**config.mk**
```make
export PLATFORM = asap7
export DESIGN_NAME = ddr5_cmd_issuer
export DESIGN_NICKNAME = d
export VERILOG_FILES = /design/src/rtl/ddr5_cmd_issuer.sv
export SDC_FILE = /design/constraint.sdc
export NUM_CORES = 1
export LEC_CHECK = 0
export BUFFER_PORTS_ARGS = -buffer_cell BUFx2_ASAP7_75t_R
export CORE_ASPECT_RATIO = 1.1
export CORE_MARGIN = 2
export CORE_UTILIZATION = 50
export CORNER = WC
export DETAILED_ROUTE_END_ITERATION = 12
export PLACE_DENSITY_LB_ADDON = 0.12
export SYNTH_ARGS = -nofsm -noshare
export SYNTH_HDL_FRONTEND = slang
export SYNTH_SLANG_ARGS = --single-unit
export TNS_END_PERCENT = 50
```
**constraint.sdc**
```tcl
# times in ps, capacitances in fF
create_clock -name clock -period 1110 [get_ports clock]
set_clock_uncertainty 20 [all_clocks]
set_input_delay 166.5 -clock clock [delete_from_list [all_inputs] [get_ports clock]]
set_output_delay 166.5 -clock clock [all_outputs]
set_load 1 [all_outputs]
```
**src/rtl/ddr5_cmd_issuer.sv**
```systemverilog
// rtl/ddr5_cmd_issuer.sv - in-order open-page DDR5 command issuer with per-bank open-row tracking
module ddr5_cmd_issuer #(
    parameter int T_RCD   = 39,
    parameter int T_RP    = 39,
    parameter int T_RAS   = 76,
    parameter int T_CL    = 40,
    parameter int T_CWL   = 38,
    parameter int T_BURST = 8
) (
    input  logic        clock,
    input  logic        reset,
    input  logic        req_valid,
    output logic        req_ready,
    input  logic [1:0]  req_op,
    input  logic [2:0]  req_bg,
    input  logic [1:0]  req_bank,
    input  logic [15:0] req_row,
    input  logic [9:0]  req_col,
    output logic        cmd_valid,
    output logic [2:0]  cmd_code,
    output logic [2:0]  cmd_bg,
    output logic [1:0]  cmd_bank,
    output logic [15:0] cmd_row,
    output logic [9:0]  cmd_col,
    output logic        done,
    output logic        busy
);

    if (T_RCD < 1 || T_RCD > 255 || T_RP < 1 || T_RP > 255 || T_RAS < 1 || T_RAS > 255 ||
        T_CL < 1 || T_CL > 255 || T_CWL < 1 || T_CWL > 255 || T_BURST < 1 || T_BURST > 255) begin : g_param_check
        $error("ddr5_cmd_issuer: timing parameters must lie in 1..255");
    end

    localparam logic [2:0] CMD_NOP = 3'd0;
    localparam logic [2:0] CMD_ACT = 3'd1;
    localparam logic [2:0] CMD_RD  = 3'd2;
    localparam logic [2:0] CMD_WR  = 3'd3;
    localparam logic [2:0] CMD_PRE = 3'd4;

    // Counters are loaded with delay-1 on the command edge and fire when they reach zero.
    localparam logic [7:0] RCD_M1   = 8'(T_RCD - 1);
    localparam logic [7:0] RP_M1    = 8'(T_RP - 1);
    localparam logic [7:0] CL_M1    = 8'(T_CL - 1);
    localparam logic [7:0] CWL_M1   = 8'(T_CWL - 1);
    localparam logic [7:0] BURST_M2 = 8'(T_BURST - 2);
    localparam bit         BURST_ONE = (T_BURST == 1);

    typedef enum logic [2:0] {
        S_IDLE,
        S_ISSUE,
        S_WAIT_RAS,
        S_WAIT_RP,
        S_WAIT_RCD,
        S_WAIT_DATA,
        S_DONE
    } state_t;

    state_t      state;
    state_t      next_state;
    logic [1:0]  lat_op;
    logic [2:0]  lat_bg;
    logic [1:0]  lat_bank;
    logic [15:0] lat_row;
    logic [9:0]  lat_col;
    logic [31:0] row_valid;
    logic [15:0] row_tab [32];
    logic [7:0]  ras_cnt;
    logic [7:0]  wait_cnt;
    logic [7:0]  cnt_next;
    logic        burst_phase;
    logic        phase_next;
    logic [2:0]  cmd_sel;
    logic [4:0]  idx;
    logic        row_open;
    logic        row_hit;
    logic [8:0]  ras_elapsed;
    logic        ras_ok;
    logic [2:0]  rw_code;
    logic [7:0]  rw_lat_m1;

    assign idx         = {lat_bg, lat_bank};
    assign row_open    = row_valid[idx];
    assign row_hit     = row_open && (row_tab[idx] == lat_row);
    // The counter holds cycles-since-ACT minus one, so add one before comparing.
    assign ras_elapsed = {1'b0, ras_cnt} + 9'd1;
    assign ras_ok      = ras_elapsed >= 9'(T_RAS);
    assign rw_code     = (lat_op == 2'd1) ? CMD_WR : CMD_RD;
    assign rw_lat_m1   = (lat_op == 2'd1) ? CWL_M1 : CL_M1;

    always_comb begin
        next_state = state;
        cmd_sel    = CMD_NOP;
        cnt_next   = (wait_cnt != 8'd0) ? wait_cnt - 8'd1 : 8'd0;
        phase_next = burst_phase;
        done       = 1'b0;
        case (state)
            S_IDLE: begin
                if (req_valid) begin
                    next_state = S_ISSUE;
                end
            end
            S_ISSUE: begin
                if (!row_open) begin
                    cmd_sel    = CMD_ACT;
                    cnt_next   = RCD_M1;
                    next_state = S_WAIT_RCD;
                end else if (row_hit) begin
                    cmd_sel    = rw_code;
                    cnt_next   = rw_lat_m1;
                    phase_next = 1'b0;
                    next_state = S_WAIT_DATA;
                end else if (ras_ok) begin
                    cmd_sel    = CMD_PRE;
                    cnt_next   = RP_M1;
                    next_state = S_WAIT_RP;
                end else begin
                    next_state = S_WAIT_RAS;
                end
            end
            S_WAIT_RAS: begin
                if (ras_ok) begin
                    cmd_sel    = CMD_PRE;
                    cnt_next   = RP_M1;
                    next_state = S_WAIT_RP;
                end
            end
            S_WAIT_RP: begin
                if (wait_cnt == 8'd0) begin
                    cmd_sel    = CMD_ACT;
                    cnt_next   = RCD_M1;
                    next_state = S_WAIT_RCD;
                end
            end
            S_WAIT_RCD: begin
                if (wait_cnt == 8'd0) begin
                    cmd_sel    = rw_code;
                    cnt_next   = rw_lat_m1;
                    phase_next = 1'b0;
                    next_state = S_WAIT_DATA;
                end
            end
            S_WAIT_DATA: begin
                // Phase 0 covers CL/CWL, phase 1 the burst; this keeps every counter at 8 bits.
                if (wait_cnt == 8'd0) begin
                    if (burst_phase || BURST_ONE) begin
                        next_state = S_DONE;
                    end else begin
                        phase_next = 1'b1;
                        cnt_next   = BURST_M2;
                    end
                end
            end
            S_DONE: begin
                done       = 1'b1;
                next_state = S_IDLE;
            end
            default: begin
                next_state = S_IDLE;
            end
        endcase
    end

    always_ff @(posedge clock or posedge reset) begin
        if (reset) begin
            state       <= S_IDLE;
            lat_op      <= 2'd0;
            lat_bg      <= 3'd0;
            lat_bank    <= 2'd0;
            lat_row     <= 16'd0;
            lat_col     <= 10'd0;
            row_valid   <= 32'd0;
            ras_cnt     <= 8'hFF;
            wait_cnt    <= 8'd0;
            burst_phase <= 1'b0;
        end else begin
            state       <= next_state;
            wait_cnt    <= cnt_next;
            burst_phase <= phase_next;
            if (state == S_IDLE && req_valid) begin
                lat_op   <= req_op;
                lat_bg   <= req_bg;
                lat_bank <= req_bank;
                lat_row  <= req_row;
                lat_col  <= req_col;
            end
            if (cmd_sel == CMD_ACT) begin
                ras_cnt        <= 8'd0;
                row_valid[idx] <= 1'b1;
            end else begin
                if (ras_cnt != 8'hFF) begin
                    ras_cnt <= ras_cnt + 8'd1;
                end
                if (cmd_sel == CMD_PRE) begin
                    row_valid[idx] <= 1'b0;
                end
            end
        end
    end

    // Row contents are only meaningful under their valid bit, so they need no reset.
    always_ff @(posedge clock) begin
        if (cmd_sel == CMD_ACT) begin
            row_tab[idx] <= lat_row;
        end
    end

    assign req_ready = (state == S_IDLE) && !reset;
    assign busy      = (state != S_IDLE);
    assign cmd_valid = (cmd_sel != CMD_NOP);
    assign cmd_code  = cmd_sel;
    assign cmd_bg    = cmd_valid ? lat_bg : 3'd0;
    assign cmd_bank  = cmd_valid ? lat_bank : 2'd0;
    assign cmd_row   = (cmd_sel == CMD_ACT) ? lat_row : 16'd0;
    assign cmd_col   = (cmd_sel == CMD_RD || cmd_sel == CMD_WR) ? lat_col : 10'd0;

endmodule
```
Word level (Yosys, flattened, before mapping) --
Memory sizes are Yosys's and may differ from the RTL's. Cells that the tools add are included.
Storage, ports and cells: word-level logic and storage cells 104, memories kept 1, RAM bits 512, bits of input ports 36, register bits after elaboration 85, output and inout bits 38
Memories:
- row_tab | depth 32, width 16, rd ports 1, clocked after Yosys merged registers in 0, write ports 1, line 66 | logic [15:0] row_tab [32];
Cells by class: reduce and logical (&&, ||, !) cells 16, add/subtract/negate cells 3, order comparisons 3, bitwise gates (word level) 3, equality and inequality tests 21, mux-type cells 47
Operator list (count):
- $mux W8 | 10
- $mux W32 | 2
- $pmux W8 S5 | 1
- $mux W3 | 12
- $and A32 B32 Y32 | 1
- $not A32 Y32 | 1
- $or A32 B32 Y32 | 1
- $pmux W3 S6 | 1
- $eq A16 B16 Y1 | 1
- $mux W16 | 1
- $ne A2 B2 Y1 const B | 8
- $eq A3 B2 Y1 const B | 4
- $eq A3 B3 Y1 const B | 4
- $mux W1 | 12
- $pmux W3 S4 | 1
- $mux W10 | 1
- $add A8 B1 Y9 const B | 1
- $ge A9 B7 Y1 const B | 1
- $reduce_bool A3 Y1 | 3
- $add A8 B1 Y8 const B | 1
- $logic_not A8 Y1 | 1
- $ne A8 B8 Y1 const B | 1
- $reduce_bool A8 Y1 | 1
- $sub A8 B1 Y8 const B | 1
- 15 further kinds | 22

Logic depth before layout (Yosys ltp) --
Gate-level depths: netlist (run 1).
depth after elaboration 9, depth in mapped cells 16, gate-level depth less buffers 11

Worst setup path after synthesis (run 1) --
OpenSTA, ideal clock, no wires.
kind register -> output, start register lat_bank[1], end output port cmd_valid, data required time 923.5 ps, arrival 728.4 ps, path slack 195.1 ps, cell stages (with the launch flop) 13, buffers on the path 3, path through DFFASRHQNx1 > BUFx2 > AND4x1 > BUFx2 > AO33x2 > OR5x1 > OA21x2 > AO211x2 > OR5x1 > OAI21x1 > AOI21x1 > BUFx3 > OR3x1
On the way: word-level cells in the longest chain between the ends 7, elaborated cells between the ends (all ways) 9, those cells by class 1 x eq/ne; 5 x mux; 2 x reduce/logical; 1 x memory
RTL lines:
- start, declared | line 62 | logic [1:0] lat_bank;
- start signal, assigned | line 182 | lat_bank <= req_bank;
- $mem_v2 Z32 W16 or $bmux W1 S5 (tied branches)
- $eq A16 B16 Y1 or $mux W1 (tied branches) | line 83, 82
- $logic_and A1 B1 Y1 | line 83 | assign row_hit = row_open && (row_tab[idx] == lat_row);
- $mux W3 | line 107 | end else if (row_hit) begin
- $mux W3 * | line 103 | if (!row_open) begin
- $pmux W3 S4 * | line 96 | case (state)
- net cmd_code[2] | line 20 | output logic [2:0] cmd_code,
- $reduce_bool A3 Y1 * | line 209 | assign cmd_valid = (cmd_sel != CMD_NOP);
- end, declared | line 19 | output logic cmd_valid,
The timed path passes the listed nets; every way through them passes the cells marked *. The select of a mux whose other input is x is not followed.

Final worst setup path (run 1) --
start register lat_bank[0], end output port cmd_valid
On the way: word-level cells in the longest chain between the ends 7, elaborated cells between the ends (all ways) 9, those cells by class 1 x eq/ne; 5 x mux; 2 x reduce/logical; 1 x memory
RTL lines (line):
- $mem_v2 Z32 W16 or $bmux W1 S5 (tied branches)
- $eq A16 B16 Y1 or $mux W1 (tied branches) | 83, 82
- $logic_and A1 B1 Y1 | 83
- $mux W3 | 107
- $mux W3 * | 103
- $pmux W3 S4 * | 96
- $reduce_bool A3 Y1 * | 209
Mark *: on every way between the ends. The rest lies on a longest branch, timed or not. The select of a mux whose other input is x is not followed.

==> results of run 1 <==
sequential cells by signal (all words and copies together) (netlist names), 3 cells and up:
signal and flops:
lat_col 10, lat_bg 3, row_valid 32, row_tab 512, ras_cnt 8, state 3, lat_row 16, wait_cnt 8
timing repair:
| item | 4_1_cts | 5_1_grt |
|---|---|---|
| hold endpoints to repair | 0 | 0 |
| pin swaps | 9 | 16 |
| gates resized for setup | 84 | 17 |
| hold buffers | 0 | 0 |
| cloned | 5 | 5 |
| setup buffers | 24 | 8 |
| setup endpoints to repair | 23 | 17 |
cells in the mapped netlist, types with 2 or more instances:
| library cell | count |
|---|---|
| XNOR2x2_ASAP7_75t_R | 12 |
| AO32x1_ASAP7_75t_R | 27 |
| OR2x2_ASAP7_75t_R | 10 |
| OR4x1_ASAP7_75t_R | 14 |
| NAND2x1_ASAP7_75t_R | 975 |
| AOI211x1_ASAP7_75t_R | 11 |
| DFFASRHQNx1_ASAP7_75t_R | 85 |
| OA21x2_ASAP7_75t_R | 568 |
| AOI21x1_ASAP7_75t_R | 16 |
| AND4x1_ASAP7_75t_R | 9 |
| DFFHQNx1_ASAP7_75t_R | 512 |
| AO211x2_ASAP7_75t_R | 6 |
| INVx2_ASAP7_75t_R | 2 |
| OAI21x1_ASAP7_75t_R | 28 |
| AND2x2_ASAP7_75t_R | 32 |
| AND5x1_ASAP7_75t_R | 2 |
| BUFx3_ASAP7_75t_R | 68 |
| OR5x1_ASAP7_75t_R | 35 |
| XOR2x2_ASAP7_75t_R | 4 |
| NOR2x1_ASAP7_75t_R | 39 |
| INVx3_ASAP7_75t_R | 2 |
| NOR3x1_ASAP7_75t_R | 6 |
| AND3x1_ASAP7_75t_R | 39 |
| OR3x1_ASAP7_75t_R | 59 |
| INVx1_ASAP7_75t_R | 133 |
| BUFx6f_ASAP7_75t_R | 6 |
| OA211x2_ASAP7_75t_R | 83 |
| OA31x2_ASAP7_75t_R | 5 |
| AO33x2_ASAP7_75t_R | 80 |
| AO221x1_ASAP7_75t_R | 3 |
| BUFx2_ASAP7_75t_R | 228 |
| AO21x1_ASAP7_75t_R | 92 |
| BUFx4f_ASAP7_75t_R | 2 |
final timing paths:
| path | end | cells after the start |
|---|---|---|
| min in group asynchronous | row_valid[5]$_DFFE_PP0P_ | 2 |
| max in group asynchronous | lat_row[11]$_DFFE_PP0P_ | 3 |
| max | cmd_valid | 13 |
| min reg2reg | row_valid[2]$_DFFE_PP0P_ | 1 |
| max reg2reg | row_valid[4]$_DFFE_PP0P_ | 15 |
| min | lat_col[7]$_DFFE_PP0P_ | 2 |
area by class of cell:
| type | instances | share of cell area, % |
|---|---|---|
| inverter | 137 | 1.45 |
| sequential | 597 | 40.5 |
| tap | 281 | 1.83 |
| multi-input combinational | 2163 | 47.7 |
| timing repair inverter | 2 | 0.0455 |
| clock inverter | 9 | 0.237 |
| timing repair buffer | 208 | 4.48 |
| clock buffer | 52 | 2.95 |
| tie | 85 | 0.829 |
layer usage:
layer | vias to the layer above | global-route usage [%] | wire length (um)
M1 | 10800 | - | -
M2 | 17100 | 27.6 | 4230
M3 | 1906 | 23.6 | 5360
M4 | 132 | 2.27 | 1110
M5 | 0 | 1.65 | 202
M6 | 0 | 0 | 0
M7 | - | 0 | 0
power breakdown:
part           switching, mW  internal [mW]
logic                0.00405        0.00135
clock network          0.179          0.198
registers                  0          0.472
total                  0.183          0.671
worst max-delay path, delay by kind of cell, from the launching register on:
family | cells | cell delay, ps
buf+inv | 4 | 177
simple gates | 4 | 248
flops | 1 | 102
compound gates | 5 | 245
placed cells by master (no fill, tap or decap), types with 27 or more instances in the layout:
| master | n |
|---|---|
| OR5x1_ASAP7_75t_R | 35 |
| NOR2x1_ASAP7_75t_R | 38 |
| NAND2x1_ASAP7_75t_R | 975 |
| BUFx3_ASAP7_75t_R | 33 |
| OR3x1_ASAP7_75t_R | 59 |
| BUFx16f_ASAP7_75t_R | 33 |
| DFFASRHQNx1_ASAP7_75t_R | 85 |
| BUFx2_ASAP7_75t_R | 137 |
| OA211x2_ASAP7_75t_R | 83 |
| AO21x1_ASAP7_75t_R | 86 |
| OAI21x1_ASAP7_75t_R | 28 |
| TIEHIx1_ASAP7_75t_R | 85 |
| DFFHQNx1_ASAP7_75t_R | 512 |
| AND2x2_ASAP7_75t_R | 30 |
| AND3x1_ASAP7_75t_R | 34 |
| AO33x2_ASAP7_75t_R | 80 |
| OA21x2_ASAP7_75t_R | 568 |
| AO32x1_ASAP7_75t_R | 27 |
| INVx1_ASAP7_75t_R | 115 |
kinds of logic after synthesis:
family	count (synthesis)	synth area share [%]
AOI/OAI and AO/OA	921	23.8
xor gates and xnor gates	16	0.606
buffers and inverters	441	7.02
DFF	597	42.8
other	1	0.0103
and+or+nand+nor	1223	25.7
metrics by stage:
stage / cell area (um2) / std cells / util [%] / hold WS (ps) / worst slack (ps)
4_1_cts: 446 / 3521 / 53.3 / 37.0 / -11.2
3_3_place_gp: 426 / 3431 / 50.9 / 64.1 / 56.6
3_5_place_dp: 426 / 3431 / 50.9 / 64.3 / 41.2
5_1_grt: 449 / 3534 / 53.5 / 33.8 / -49.8
6_report: 449 / 3534 / 53.5 / 44.1 / -24.9
2_1_floorplan: 427 / 3283 / - / 61.1 / 195
==> qor.log, run 1 <==
qor: logic_synthesis.postSynthAreaPerCell 0.132 um2
qor: floorplanning.floorplan.rows 112
qor: global_route.grt_start_max_net_pins 48
qor: setup_path.path_class register to output port
qor: hold_path.hold_path.class input pin to register
qor: cells_and_area.fraction_of_final_layout_cells_with_drive_strength_greater_than_1 34.3%
qor: route.detail_route.wirelength 10900 um
qor: clock_network.clock_path_buffers 3
qor: global_route.wire_length_of_the_first_global_routing_pass 15600 um
qor: logic_synthesis.synth.yosys.seq_area_share 42.8%
qor: setup_path.cp.arrival 948 ps
qor: cells_and_area.synthToLayoutAreaGrowth 5.88%
qor: logic_synthesis.synth_cell_area 424 um2
qor: status.violations negative setup slack
qor: setup_path.slowest_delay 102 ps
qor: logic_synthesis.post_synth_main_area_contributors DFFHQNx1_ASAP7_75t_R, NAND2x1_ASAP7_75t_R, OA21x2_ASAP7_75t_R
qor: cells_and_area.layout.nets 3265
qor: power.leakagePower 6500 nW
qor: logic_synthesis.synthDominantAreaCellType DFFHQNx1_ASAP7_75t_R
qor: power.post-layout-total-power 0.860 mW
qor: logic_synthesis.postSynthRegisterBits 597
qor: floorplanning.horizontal_die_dimension 31.8 um
qor: setup_path.reg2reg_setup_slack 128 ps
qor: cells_and_area.multiInputGateArea 214 um2
qor: sta.timing.setup.tns -127 ps
qor: setup_path.timing.critical_path.cells BUFx6f > INVx11 > BUFx4f > NAND2x1 > AO33x2 > OR5x1 > OA21x2 > AO211x2 > OR5x1 > OAI21x1 > AOI21x1 > OR3x1 > BUFx2
qor: cells_and_area.antenna-diode-count 0
qor: logic_synthesis.post_synth_inst_count 3199
qor: clock_network.inserted_clock_buffers 35
qor: setup_path.crit_slowest_cell DFFASRHQNx1_ASAP7_75t_R
qor: sta.timing_max_transition_violations_final 0
qor: setup_path.crit_start lat_bank[0]$_DFFE_PP0P_
qor: logic_synthesis.postSynth.asyncResetShare 14.2%
qor: placed_design.dp_wirelength 6800 um
qor: power.power_density 1920 nW/um2
qor: setup_path.crit_top_cell OR5x1_ASAP7_75t_R
qor: cells_and_area.seqCellArea 182 um2
qor: global_route.grt.total_usage 11.4%
qor: logic_synthesis.ys.flop_type DFFHQNx1_ASAP7_75t_R
qor: sta.tcrit_tclk_final 102%
qor: route.via_count 29800
qor: placed_design.gp_routability_congestion 0.587
qor: route.drt_first_pass_iters 4
qor: sta.timing.final.setup_violations 6
qor: clock_network.clock-root-buffer BUFx8_ASAP7_75t_R
qor: logic_synthesis.ys_warn_count 1
qor: clock_network.clk-insertion-delay-late 136 ps
qor: sta.timing.final.ws_setup -24.9 ps
qor: clock_network.clock_transition_at_the_registers_of_the_reported_paths 25 ps
qor: status.run_status finished with violations
qor: sta.fmax 881 MHz
qor: floorplanning.num_io_pins 74
qor: hold_path.min-delay-start req_col[7]
qor: route.drt-initial-drc-count 550
qor: logic_synthesis.synth.top_cell.area_share 35.2%
qor: route.post_drt_wl_per_cell 3.09 um
qor: sta.slew-limit-headroom 16.7%
qor: sta.period_needed 1135 ps
qor: route.drtAntennaViolNets 0
qor: sta.hold_viol_final 0
qor: logic_synthesis.post_synth_num_cell_types 39
qor: clock_network.htreeDepth 2
qor: setup_path.max_fo_critical_path 25
qor: setup_path.cp_launch_type register
qor: floorplanning.floorplan.die.height 34.5 um
qor: floorplanning.floorplan.initialDensity 50.6%
qor: power.peakVddDrop 0.868 mV
qor: setup_path.critical_path.reg2reg.startpoint lat_bank[0]$_DFFE_PP0P_
qor: global_route.grt.overflow.total 0
qor: setup_path.timing.critical_path.to_type output port
qor: route.drc_errors 0
qor: floorplanning.die_area 1100 um2
qor: clock_network.clock_sinks 597
qor: setup_path.critPathRequiredTime 924 ps
qor: flow_run.timing.max_cap.violations 0
qor: placed_design.numPortBuffers 73
qor: sta.rsz0062_at_grt true
qor: route.post_drt_via_cell_ratio 8.45
qor: sta.tightestPinTransition 267 ps
qor: floorplanning.design.core.area 838 um2
qor: clock_network.tritoncts done
qor: cells_and_area.fillerInstances 4223
qor: global_route.vias_in_the_first_global_route 25700
Power figures use the tool's default switching activity.
==> inputs of run 2 (changes only) <==
--- a/config.mk
+++ b/config.mk
@@ -5,6 +5,7 @@
 export SDC_FILE = /design/constraint.sdc
 export NUM_CORES = 1
 export LEC_CHECK = 0
+export ABC_AREA = 1
 export BUFFER_PORTS_ARGS = -buffer_cell BUFx2_ASAP7_75t_R
 export CORE_ASPECT_RATIO = 1.1
 export CORE_MARGIN = 2
==> qor.log, run 2 <==
qor: status.run_status finished with violations
qor: status.violations negative setup slack
qor: setup_path.slowest_delay 87 ps [-15 ps]
qor: setup_path.timing.critical_path.to_type output port
qor: logic_synthesis.most_common_library_cells_after_synthesis OAI21x1_ASAP7_75t_R, INVx1_ASAP7_75t_R, NAND2x1_ASAP7_75t_R
qor: setup_path.crit_top_cell NAND2x1_ASAP7_75t_R
qor: logic_synthesis.yosys.cell_count.top_type OAI21x1_ASAP7_75t_R
qor: logic_synthesis.main_combinational_cell_family_by_area_after_synthesis compound AO/OA/AOI/OAI gates
qor: cells_and_area.layout.cells.most_common_list OAI21x1_ASAP7_75t_R, INVx1_ASAP7_75t_R, DFFHQNx1_ASAP7_75t_R
qor: cells_and_area.fillerInstances 5528 [+31%]
qor: cells_and_area.fraction_of_final_layout_cells_with_drive_strength_greater_than_1 14.0% [-20 points]
qor: setup_path.critical_path.reg2reg.startpoint lat_bank[0]$_DFFE_PP0P_
qor: clock_network.clock_sinks 597 [unchanged]
qor: placed_design.numPortBuffers 73 [unchanged]
qor: clock_network.clock_transition_at_the_registers_of_the_reported_paths 24 ps [about the same]
qor: clock_network.tritoncts done
qor: route.post_drt_wl_per_cell 2.86 um [-7.2%]
qor: sta.timing.final.setup_violations 22 [+16]
qor: logic_synthesis.post_synth_inst_count 4097 [+28%]
qor: global_route.grt_start_max_net_pins 67 [+40%]
qor: logic_synthesis.fraction_of_the_mapped_netlist_area_in_simple_logic_gates 16.2% [-9.5 points]
qor: route.detail_route.wirelength 13000 um [+19%]
qor: setup_path.timing.critical_path.cells BUFx10 > BUFx12f > BUFx12f > BUFx6f > NAND2x1 > AOI21x1 > OAI21x1 > NAND2x1 > NOR2x1 > INVx1 > OAI21x1 > NAND2x1 > NOR2x1 > NAND2x1 > NOR2x2 > AOI21x1 > NOR3x1 > OAI21x1 > BUFx6f > BUFx12f > NOR2x2 > BUFx3
qor: clock_network.clk-insertion-delay-late 141 ps [+4 ps]
qor: route.drt-initial-drc-count 542 [-1.5%]
qor: setup_path.crit-reg2reg-capture row_tab[11][12]$_DFFE_PP_
qor: cells_and_area.largest_registers row_tab (512), row_valid (32), lat_row (16)
qor: setup_path.path_class register to output port
qor: logic_synthesis.synth_xor_area_share 0.782% [+0.18 points]
qor: sta.tightestPinTransition 270 ps [+3.15 ps]
qor: floorplanning.horizontal_die_dimension 34.5 um [+8.8%]
qor: sta.timing.final.ws_setup -29.5 ps [-4.62 ps]
qor: global_route.grt.overflow.total 0 [unchanged]
qor: route.drtAntennaViolNets 0 [unchanged]
qor: setup_path.cp.arrival 953 ps [+5 ps]
qor: hold_path.holdPathStages 2 [unchanged]
qor: sta.fmax 878 MHz [-0.41%]
qor: sta.hold_viol_final 0 [unchanged]
qor: cells_and_area.seqCellArea 182 um2 [unchanged]
qor: logic_synthesis.synthDominantAreaCellType DFFHQNx1_ASAP7_75t_R
qor: power.post-layout-total-power 3.01 mW [+250%]
qor: logic_synthesis.ys.flop_type DFFHQNx1_ASAP7_75t_R
qor: logic_synthesis.synth-adder-area-share 0% [unchanged]
qor: setup_path.cp_launch_type register
qor: sta.rsz0062_at_grt true
qor: flow_run.timing.max_cap.violations 0 [unchanged]
qor: floorplanning.die_area 1300 um2 [+18%]
qor: route.via_count 35500 [+19%]
qor: sta.tcrit_tclk_final 103% [+0.42 points]
qor: global_route.gr_util_m2 28.7% [+1.1 points]
qor: setup_path.max_fo_critical_path 8 [-68%]
qor: global_route.grt.m4_usage 1.99% [-0.29 points]
qor: hold_path.hold_path.class input pin to register
qor: floorplanning.floorplan.initialDensity 50.7% [+0.14 points]
qor: sta.slew-limit-headroom 15.7% [-0.99 points]
qor: logic_synthesis.ys_warn_count 1 [unchanged]
qor: logic_synthesis.postSynth.asyncResetShare 14.2% [unchanged]
qor: global_route.wire_length_of_the_first_global_routing_pass 18900 um [+21%]
qor: floorplanning.floorplan.die.height 37.6 um [+8.9%]
qor: clock_network.inserted_clock_buffers 37 [+5.7%]
qor: power.peakVddDrop 2.46 mV [+180%]
qor: logic_synthesis.post_synth_num_cell_types 40 [+2.6%]
qor: floorplanning.design.core.area 1010 um2 [+21%]
qor: logic_synthesis.synth.top_cell.area_share 29.1% [-6.1 points]
qor: setup_path.worstRegToRegCells 25 [+10]
qor: route.post_drt_via_cell_ratio 7.82 [-7.4%]
qor: cells_and_area.most_common_cell_after_layout_fill_and_taps_aside OAI21x1_ASAP7_75t_R
qor: global_route.groute.layer.m3.usage 24.8% [+1.1 points]
qor: cells_and_area.number_of_non_filler_instances_in_the_completed_layout 4544 [+29%]
qor: power.leakagePower 6860 nW [+5.5%]
qor: route.drt_first_pass_iters 4 [unchanged]
qor: global_route.busiest_layer M2
qor: sta.timing_max_transition_violations_final 0 [unchanged]
qor: logic_synthesis.synth_cell_area 513 um2 [+21%]
qor: cells_and_area.multiInputGateArea 275 um2 [+29%]
qor: sta.period_needed 1140 ps [+4.62 ps]
qor: cells_and_area.layout.nets 4243 [+30%]
qor: placed_design.place.detailed.instances 4412 [+29%]
qor: setup_path.critPathRequiredTime 924 ps [about the same]
qor: clock_network.clock_path_buffers 3 [unchanged]
qor: floorplanning.num_io_pins 74 [unchanged]
qor: power.power_density 5490 nW/um2 [+190%]
qor: placed_design.dp_wirelength 8670 um [+28%]
qor: setup_path.reg2reg_setup_slack 2 ps [-126 ps]
qor: cells_and_area.antenna-diode-count 0 [unchanged]
qor: cells_and_area.synthToLayoutAreaGrowth 6.87%
qor: logic_synthesis.postSynthRegisterBits 597 [unchanged]
qor: floorplanning.floorplan.rows 123 [+9.8%]
qor: cells_and_area.final_util 54.2% [+0.65 points]
qor: global_route.vias_in_the_first_global_route 29900 [+16%]
qor: hold_path.min-delay-start req_col[7]
qor: logic_synthesis.post_synth_main_area_contributors DFFHQNx1_ASAP7_75t_R, OAI21x1_ASAP7_75t_R, NAND2x1_ASAP7_75t_R
qor: logic_synthesis.synth.yosys.seq_area_share 35.4% [-7.5 points]
qor: cells_and_area.reg_with_most_ffs row_tab
qor: placed_design.gp_routability_congestion 0.594 [+1.2%]
qor: logic_synthesis.synth_compound_area_share 36.3% [+12 points]
qor: setup_path.crit_slowest_cell DFFASRHQNx1_ASAP7_75t_R
qor: logic_synthesis.postSynthAreaPerCell 0.125 um2 [-5.5%]
qor: hold_path.holdPathEnd lat_col[7]$_DFFE_PP0P_
qor: clock_network.htreeDepth 2 [unchanged]
qor: clock_network.clock-root-buffer BUFx8_ASAP7_75t_R
qor: global_route.grt.total_usage 11.8% [+0.43 points]
qor: cells_and_area.largest_register_ff_count 512 [unchanged]
qor: route.drc_errors 0 [unchanged]
[run 2: kinds of logic (layout without fill, tap and decap cells)]
| family | count (synthesis) | in the layout |
|---|---|---|
| AO/OA/AOI/OAI | 1597 | 1597 |
| buffers and inverters | 967 | 1022 |
| AND/OR/NAND/NOR | 910 | 910 |
| flip-flops | 597 | 597 |
| XOR/XNOR | 25 | 25 |
| other | 1 | 85 |
[run 2: through the flow]
step,TNS [ps],hold WS [ps],area (um2),setup slack (ps)
after floorplan,0,59.0,517,169
after global placement,0,62.5,517,6.42
after detailed placement,0,63.3,517,5.64
after CTS,-221,28.9,544,-20.3
after global routing,-912,28.2,548,-44.9
final,-465,40.6,548,-29.5
[run 2: repair_timing]
item | CTS | global route
endpoints found under the setup margin | 126 | 34
pin swaps | 27 | 56
gates cloned | 15 | 2
hold buffers | 0 | 0
gates resized for setup | 155 | 62
setup buffers | 31 | 17
[run 2: report_power, final]
group          internal [mW]  total [mW]  switching, mW
combinational          0.536        1.60           1.06
sequential             0.906        1.01          0.105
clock                  0.207       0.392          0.185
[run 2: worst max path at each step]
stage | startpoint | endpoint | slack, ps | cells after the start
2_1_floorplan | lat_bg[1]$_DFFE_PP0P_ | cmd_row[10] | 169 | 19
4_1_cts | lat_bank[0]$_DFFE_PP0P_ | cmd_row[1] | -20 | 20
3_5_place_dp | lat_bg[2]$_DFFE_PP0P_ | row_tab[8][12]$_DFFE_PP_ | 6 | 20
6_report | lat_bank[0]$_DFFE_PP0P_ | cmd_row[3] | -30 | 22
3_3_place_gp | lat_bank[1]$_DFFE_PP0P_ | row_tab[10][9]$_DFFE_PP_ | 6 | 19
5_1_grt | lat_bank[0]$_DFFE_PP0P_ | cmd_row[0] | -45 | 22
[run 2: layout make-up]
cell class / count / share of cell area [%]
multi-input combinational: 2532 / 50.2
sequential: 597 / 33.1
timing repair buffer: 299 / 6.17
inverter: 653 / 5.38
clock buffer: 59 / 2.57
tap: 308 / 1.64
tie: 85 / 0.678
clock inverter: 9 / 0.146
timing repair inverter: 2 / 0.0851
[run 2: worst max-delay path, delay by kind of cell (launching register included)]
kind                   cells  cell delay (ps)
buffers and inverters      8              299
DFF                        1               87
AOI/OAI and AO/OA          5              125
and+or+nand+nor            9              274
[run 2: metal layers]
layer  routed length (um)  vias to the layer above
M1                      -                    13200
M2                   5160                    20400
M3                   6520                     1763
M4                   1090                      154
M5                    249                        0
M6                      0                        0
M7                      0                        -
==> inputs of run 3 (changes only) <==
--- a/config.mk
+++ b/config.mk
@@ -16,4 +16,3 @@
 export SYNTH_ARGS = -nofsm -noshare
 export SYNTH_HDL_FRONTEND = slang
 export SYNTH_SLANG_ARGS = --single-unit
-export TNS_END_PERCENT = 50
==> qor.log, run 3 (synthesized netlist as in run 2, its figures left out) <==
qor: status.run_status finished with violations
qor: status.violations negative setup slack
qor: setup_path.path_class register to output port
qor: floorplanning.num_io_pins 74 [unchanged]
qor: floorplanning.floorplan.initialDensity 50.7% [unchanged]
qor: sta.period_needed 1137 ps [-2.06 ps]
qor: route.detail_route.wirelength 13000 um [about the same]
qor: clock_network.clock_path_buffers 3 [unchanged]
qor: floorplanning.horizontal_die_dimension 34.5 um [unchanged]
qor: clock_network.inserted_clock_buffers 37 [unchanged]
qor: hold_path.holdPathEnd lat_col[7]$_DFFE_PP0P_
qor: power.combinationalPowerShare 53.3% [about the same]
qor: cells_and_area.synthToLayoutAreaGrowth 6.89% [about the same]
qor: global_route.grt_start_max_net_pins 67 [unchanged]
qor: floorplanning.floorplan.rows 123 [unchanged]
qor: setup_path.cp_launch_type register
qor: cells_and_area.fraction_of_final_layout_cells_with_drive_strength_greater_than_1 14.0% [+0.024 points]
qor: setup_path.timing.critical_path.to_type output port
qor: setup_path.max_fo_critical_path 8 [unchanged]
qor: clock_network.clk-insertion-delay-late 140 ps [about the same]
qor: cells_and_area.layout.cells.most_common_list OAI21x1_ASAP7_75t_R, INVx1_ASAP7_75t_R, DFFHQNx1_ASAP7_75t_R
qor: floorplanning.die_area 1300 um2 [unchanged]
qor: sta.tightestPinTransition 266 ps [-4.19 ps]
qor: placed_design.numPortBuffers 73 [unchanged]
qor: cells_and_area.reg_with_most_ffs row_tab
qor: setup_path.critPathRequiredTime 924 ps [about the same]
qor: global_route.wire_length_of_the_first_global_routing_pass 18900 um [unchanged]
qor: power.seq_power_share 33.7% [about the same]
qor: route.post_drt_via_cell_ratio 7.80 [-0.24%]
qor: route.post_drt_wl_per_cell 2.86 um [about the same]
qor: route.drtAntennaViolNets 0 [unchanged]
qor: sta.rsz0062_at_grt true
qor: route.drc_errors 0 [unchanged]
qor: sta.timing_max_transition_violations_final 0 [unchanged]
qor: sta.timing.final.setup_violations 22 [unchanged]
qor: clock_network.clock-root-buffer BUFx8_ASAP7_75t_R
qor: cells_and_area.layout.nets 4243 [unchanged]
qor: sta.slew-limit-headroom 17.0% [+1.3 points]
qor: sta.fmax 879 MHz [+0.18%]
qor: hold_path.holdPathStages 2 [unchanged]
qor: cells_and_area.fillerInstances 5527 [-0.018%]
qor: power.cellInternalPower 1.65 mW [about the same]
qor: setup_path.cp.arrival 951 ps [-2 ps]
qor: cells_and_area.antenna-diode-count 0 [unchanged]
qor: power.peakVddDrop 2.45 mV [-0.17%]
qor: floorplanning.floorplan.die.height 37.6 um [unchanged]
qor: setup_path.worstRegToRegCells 25 [unchanged]
qor: clock_network.htreeDepth 2 [unchanged]
qor: floorplanning.design.core.area 1010 um2 [unchanged]
qor: route.drt-initial-drc-count 545 [+0.55%]
qor: route.drt_first_pass_iters 4 [unchanged]
qor: power.share_clk_of_total_power 13.0% [about the same]
qor: placed_design.dp_slack 5.64 ps [unchanged]
qor: power.leakagePower 6860 nW [about the same]
qor: sta.tcrit_tclk_final 102% [-0.19 points]
qor: power.post-layout-total-power 3.01 mW [about the same]
qor: power.net-switching-power 1.35 mW [about the same]
qor: hold_path.hold_path.class input pin to register
qor: flow_run.timing.max_cap.violations 0 [unchanged]
qor: clock_network.clock_transition_at_the_registers_of_the_reported_paths 24 ps [about the same]
qor: global_route.vias_in_the_first_global_route 29900 [unchanged]
qor: global_route.grt.overflow.total 0 [unchanged]
qor: global_route.grt.total_usage 11.8% [unchanged]
qor: setup_path.critical_path.reg2reg.startpoint lat_bank[0]$_DFFE_PP0P_
qor: cells_and_area.most_common_cell_after_layout_fill_and_taps_aside OAI21x1_ASAP7_75t_R
qor: sta.hold_viol_final 0 [unchanged]
qor: cells_and_area.largest_registers row_tab (512), row_valid (32), lat_row (16)
qor: cells_and_area.largest_register_ff_count 512 [unchanged]
qor: power.power_switching_share 45.0% [about the same]
qor: hold_path.min-delay-start req_col[7]
qor: clock_network.tritoncts done
qor: power.power_density 5490 nW/um2 [about the same]
qor: route.via_count 35400 [-0.24%]
qor: sta.timing.setup.tns -416 ps [+49.3 ps]
qor: placed_design.gp_routability_congestion 0.594 [unchanged]
qor: setup_path.crit-reg2reg-capture row_tab[10][12]$_DFFE_PP_
qor: setup_path.reg2reg_setup_slack 6 ps [+4 ps]
qor: sta.timing.final.ws_setup -27.5 ps [+2.06 ps]
qor: clock_network.clock_sinks 597 [unchanged]
qor: placed_design.dp_wirelength 8670 um [unchanged]
## run 3: changes by cell type in the layout (fill, tap and decap cells not counted)
cell / change
BUFx2_ASAP7_75t_R: -2
BUFx3_ASAP7_75t_R: +1
BUFx5_ASAP7_75t_R: +1
NOR2x1_ASAP7_75t_R: -1
NOR2x2_ASAP7_75t_R: +1
## run 3: routing by layer
metal  global-route usage (%)  wire length, um  vias to the layer above
M1                          -                -                    13200
M2                       28.7             5180                    20400
M3                       24.8             6530                     1721
M4                       1.99             1060                      145
M5                       1.63              249                        0
M6                          0                0                        0
M7                          0                0                        -
## run 3: metrics by stage
step,area (um2),utilization [%],hold WS [ps],cells
5_1_grt,548,54.2,28.2,4544
2_1_floorplan,517,-,59.0,4181
6_report,548,54.2,40.7,4544
4_1_cts,544,53.8,28.9,4526
3_5_place_dp,517,51.2,63.3,4412
3_3_place_gp,517,51.2,62.5,4412
## run 3: power by group through the flow
stage                     logic, mW  clock network [mW]  registers (mW)
final                          1.60               0.392            1.01
after global routing           1.68               0.410            1.02
after CTS                      1.58               0.394            1.01
after detailed placement       1.49                   0            1.03
after global placement         1.48                   0            1.03
after floorplan                1.33                   0            1.01
## run 3: how the worst max path moves through the flow
| stage | startpoint | end | slack, ps | cells past startpoint |
|---|---|---|---|---|
| after floorplan | lat_bg[1]$_DFFE_PP0P_ | cmd_row[10] | 169 | 19 |
| after global placement | lat_bank[1]$_DFFE_PP0P_ | row_tab[10][9]$_DFFE_PP_ | 6 | 19 |
| after detailed placement | lat_bg[2]$_DFFE_PP0P_ | row_tab[8][12]$_DFFE_PP_ | 6 | 20 |
| after CTS | lat_bank[0]$_DFFE_PP0P_ | cmd_row[1] | -20 | 20 |
| after global routing | lat_bank[0]$_DFFE_PP0P_ | cmd_row[0] | -45 | 22 |
| final | lat_bank[0]$_DFFE_PP0P_ | cmd_row[3] | -27 | 22 |
## run 3: area by class of cell
cell class / count / area [um2] / area share (%)
multi-input cells: 2532 / 275 / 50.2
well taps: 308 / 8.98 / 1.64
clock buffers: 59 / 14.1 / 2.57
tie cells: 85 / 3.72 / 0.678
clock inverters: 9 / 0.802 / 0.146
flip-flops and latches: 597 / 182 / 33.1
inverters: 653 / 29.5 / 5.38
repair inverters: 2 / 0.467 / 0.0851
repair buffers: 299 / 33.9 / 6.18
## run 3: worst max-delay path, stage by stage, from the launching register on
cell	delay, ps
DFFASRHQNx1_ASAP7_75t_R	87
BUFx10_ASAP7_75t_R	53
BUFx12f_ASAP7_75t_R	39
BUFx12f_ASAP7_75t_R	31
BUFx6f_ASAP7_75t_R	37
NAND2x1_ASAP7_75t_R	19
AOI21x1_ASAP7_75t_R	27
OAI21x1_ASAP7_75t_R	25
NAND2x1_ASAP7_75t_R	41
NOR2x1_ASAP7_75t_R	44
INVx1_ASAP7_75t_R	25
OAI21x1_ASAP7_75t_R	17
NAND2x1_ASAP7_75t_R	25
NOR2x1_ASAP7_75t_R	25
NAND2x1_ASAP7_75t_R	37
NOR2x2_ASAP7_75t_R	35
AOI21x1_ASAP7_75t_R	31
NOR3x1_ASAP7_75t_R	30
OAI21x1_ASAP7_75t_R	26
BUFx6f_ASAP7_75t_R	39
BUFx12f_ASAP7_75t_R	35
NOR2x2_ASAP7_75t_R	16
BUFx3_ASAP7_75t_R	39
## run 3: timing repair
item / 4_1_cts / 5_1_grt
resized for setup: 155 / 67
cloned: 15 / 2
setup buffers: 31 / 17
pin swaps: 27 / 57
endpoints found under the setup margin: 126 / 34
hold buffers: 0 / 0
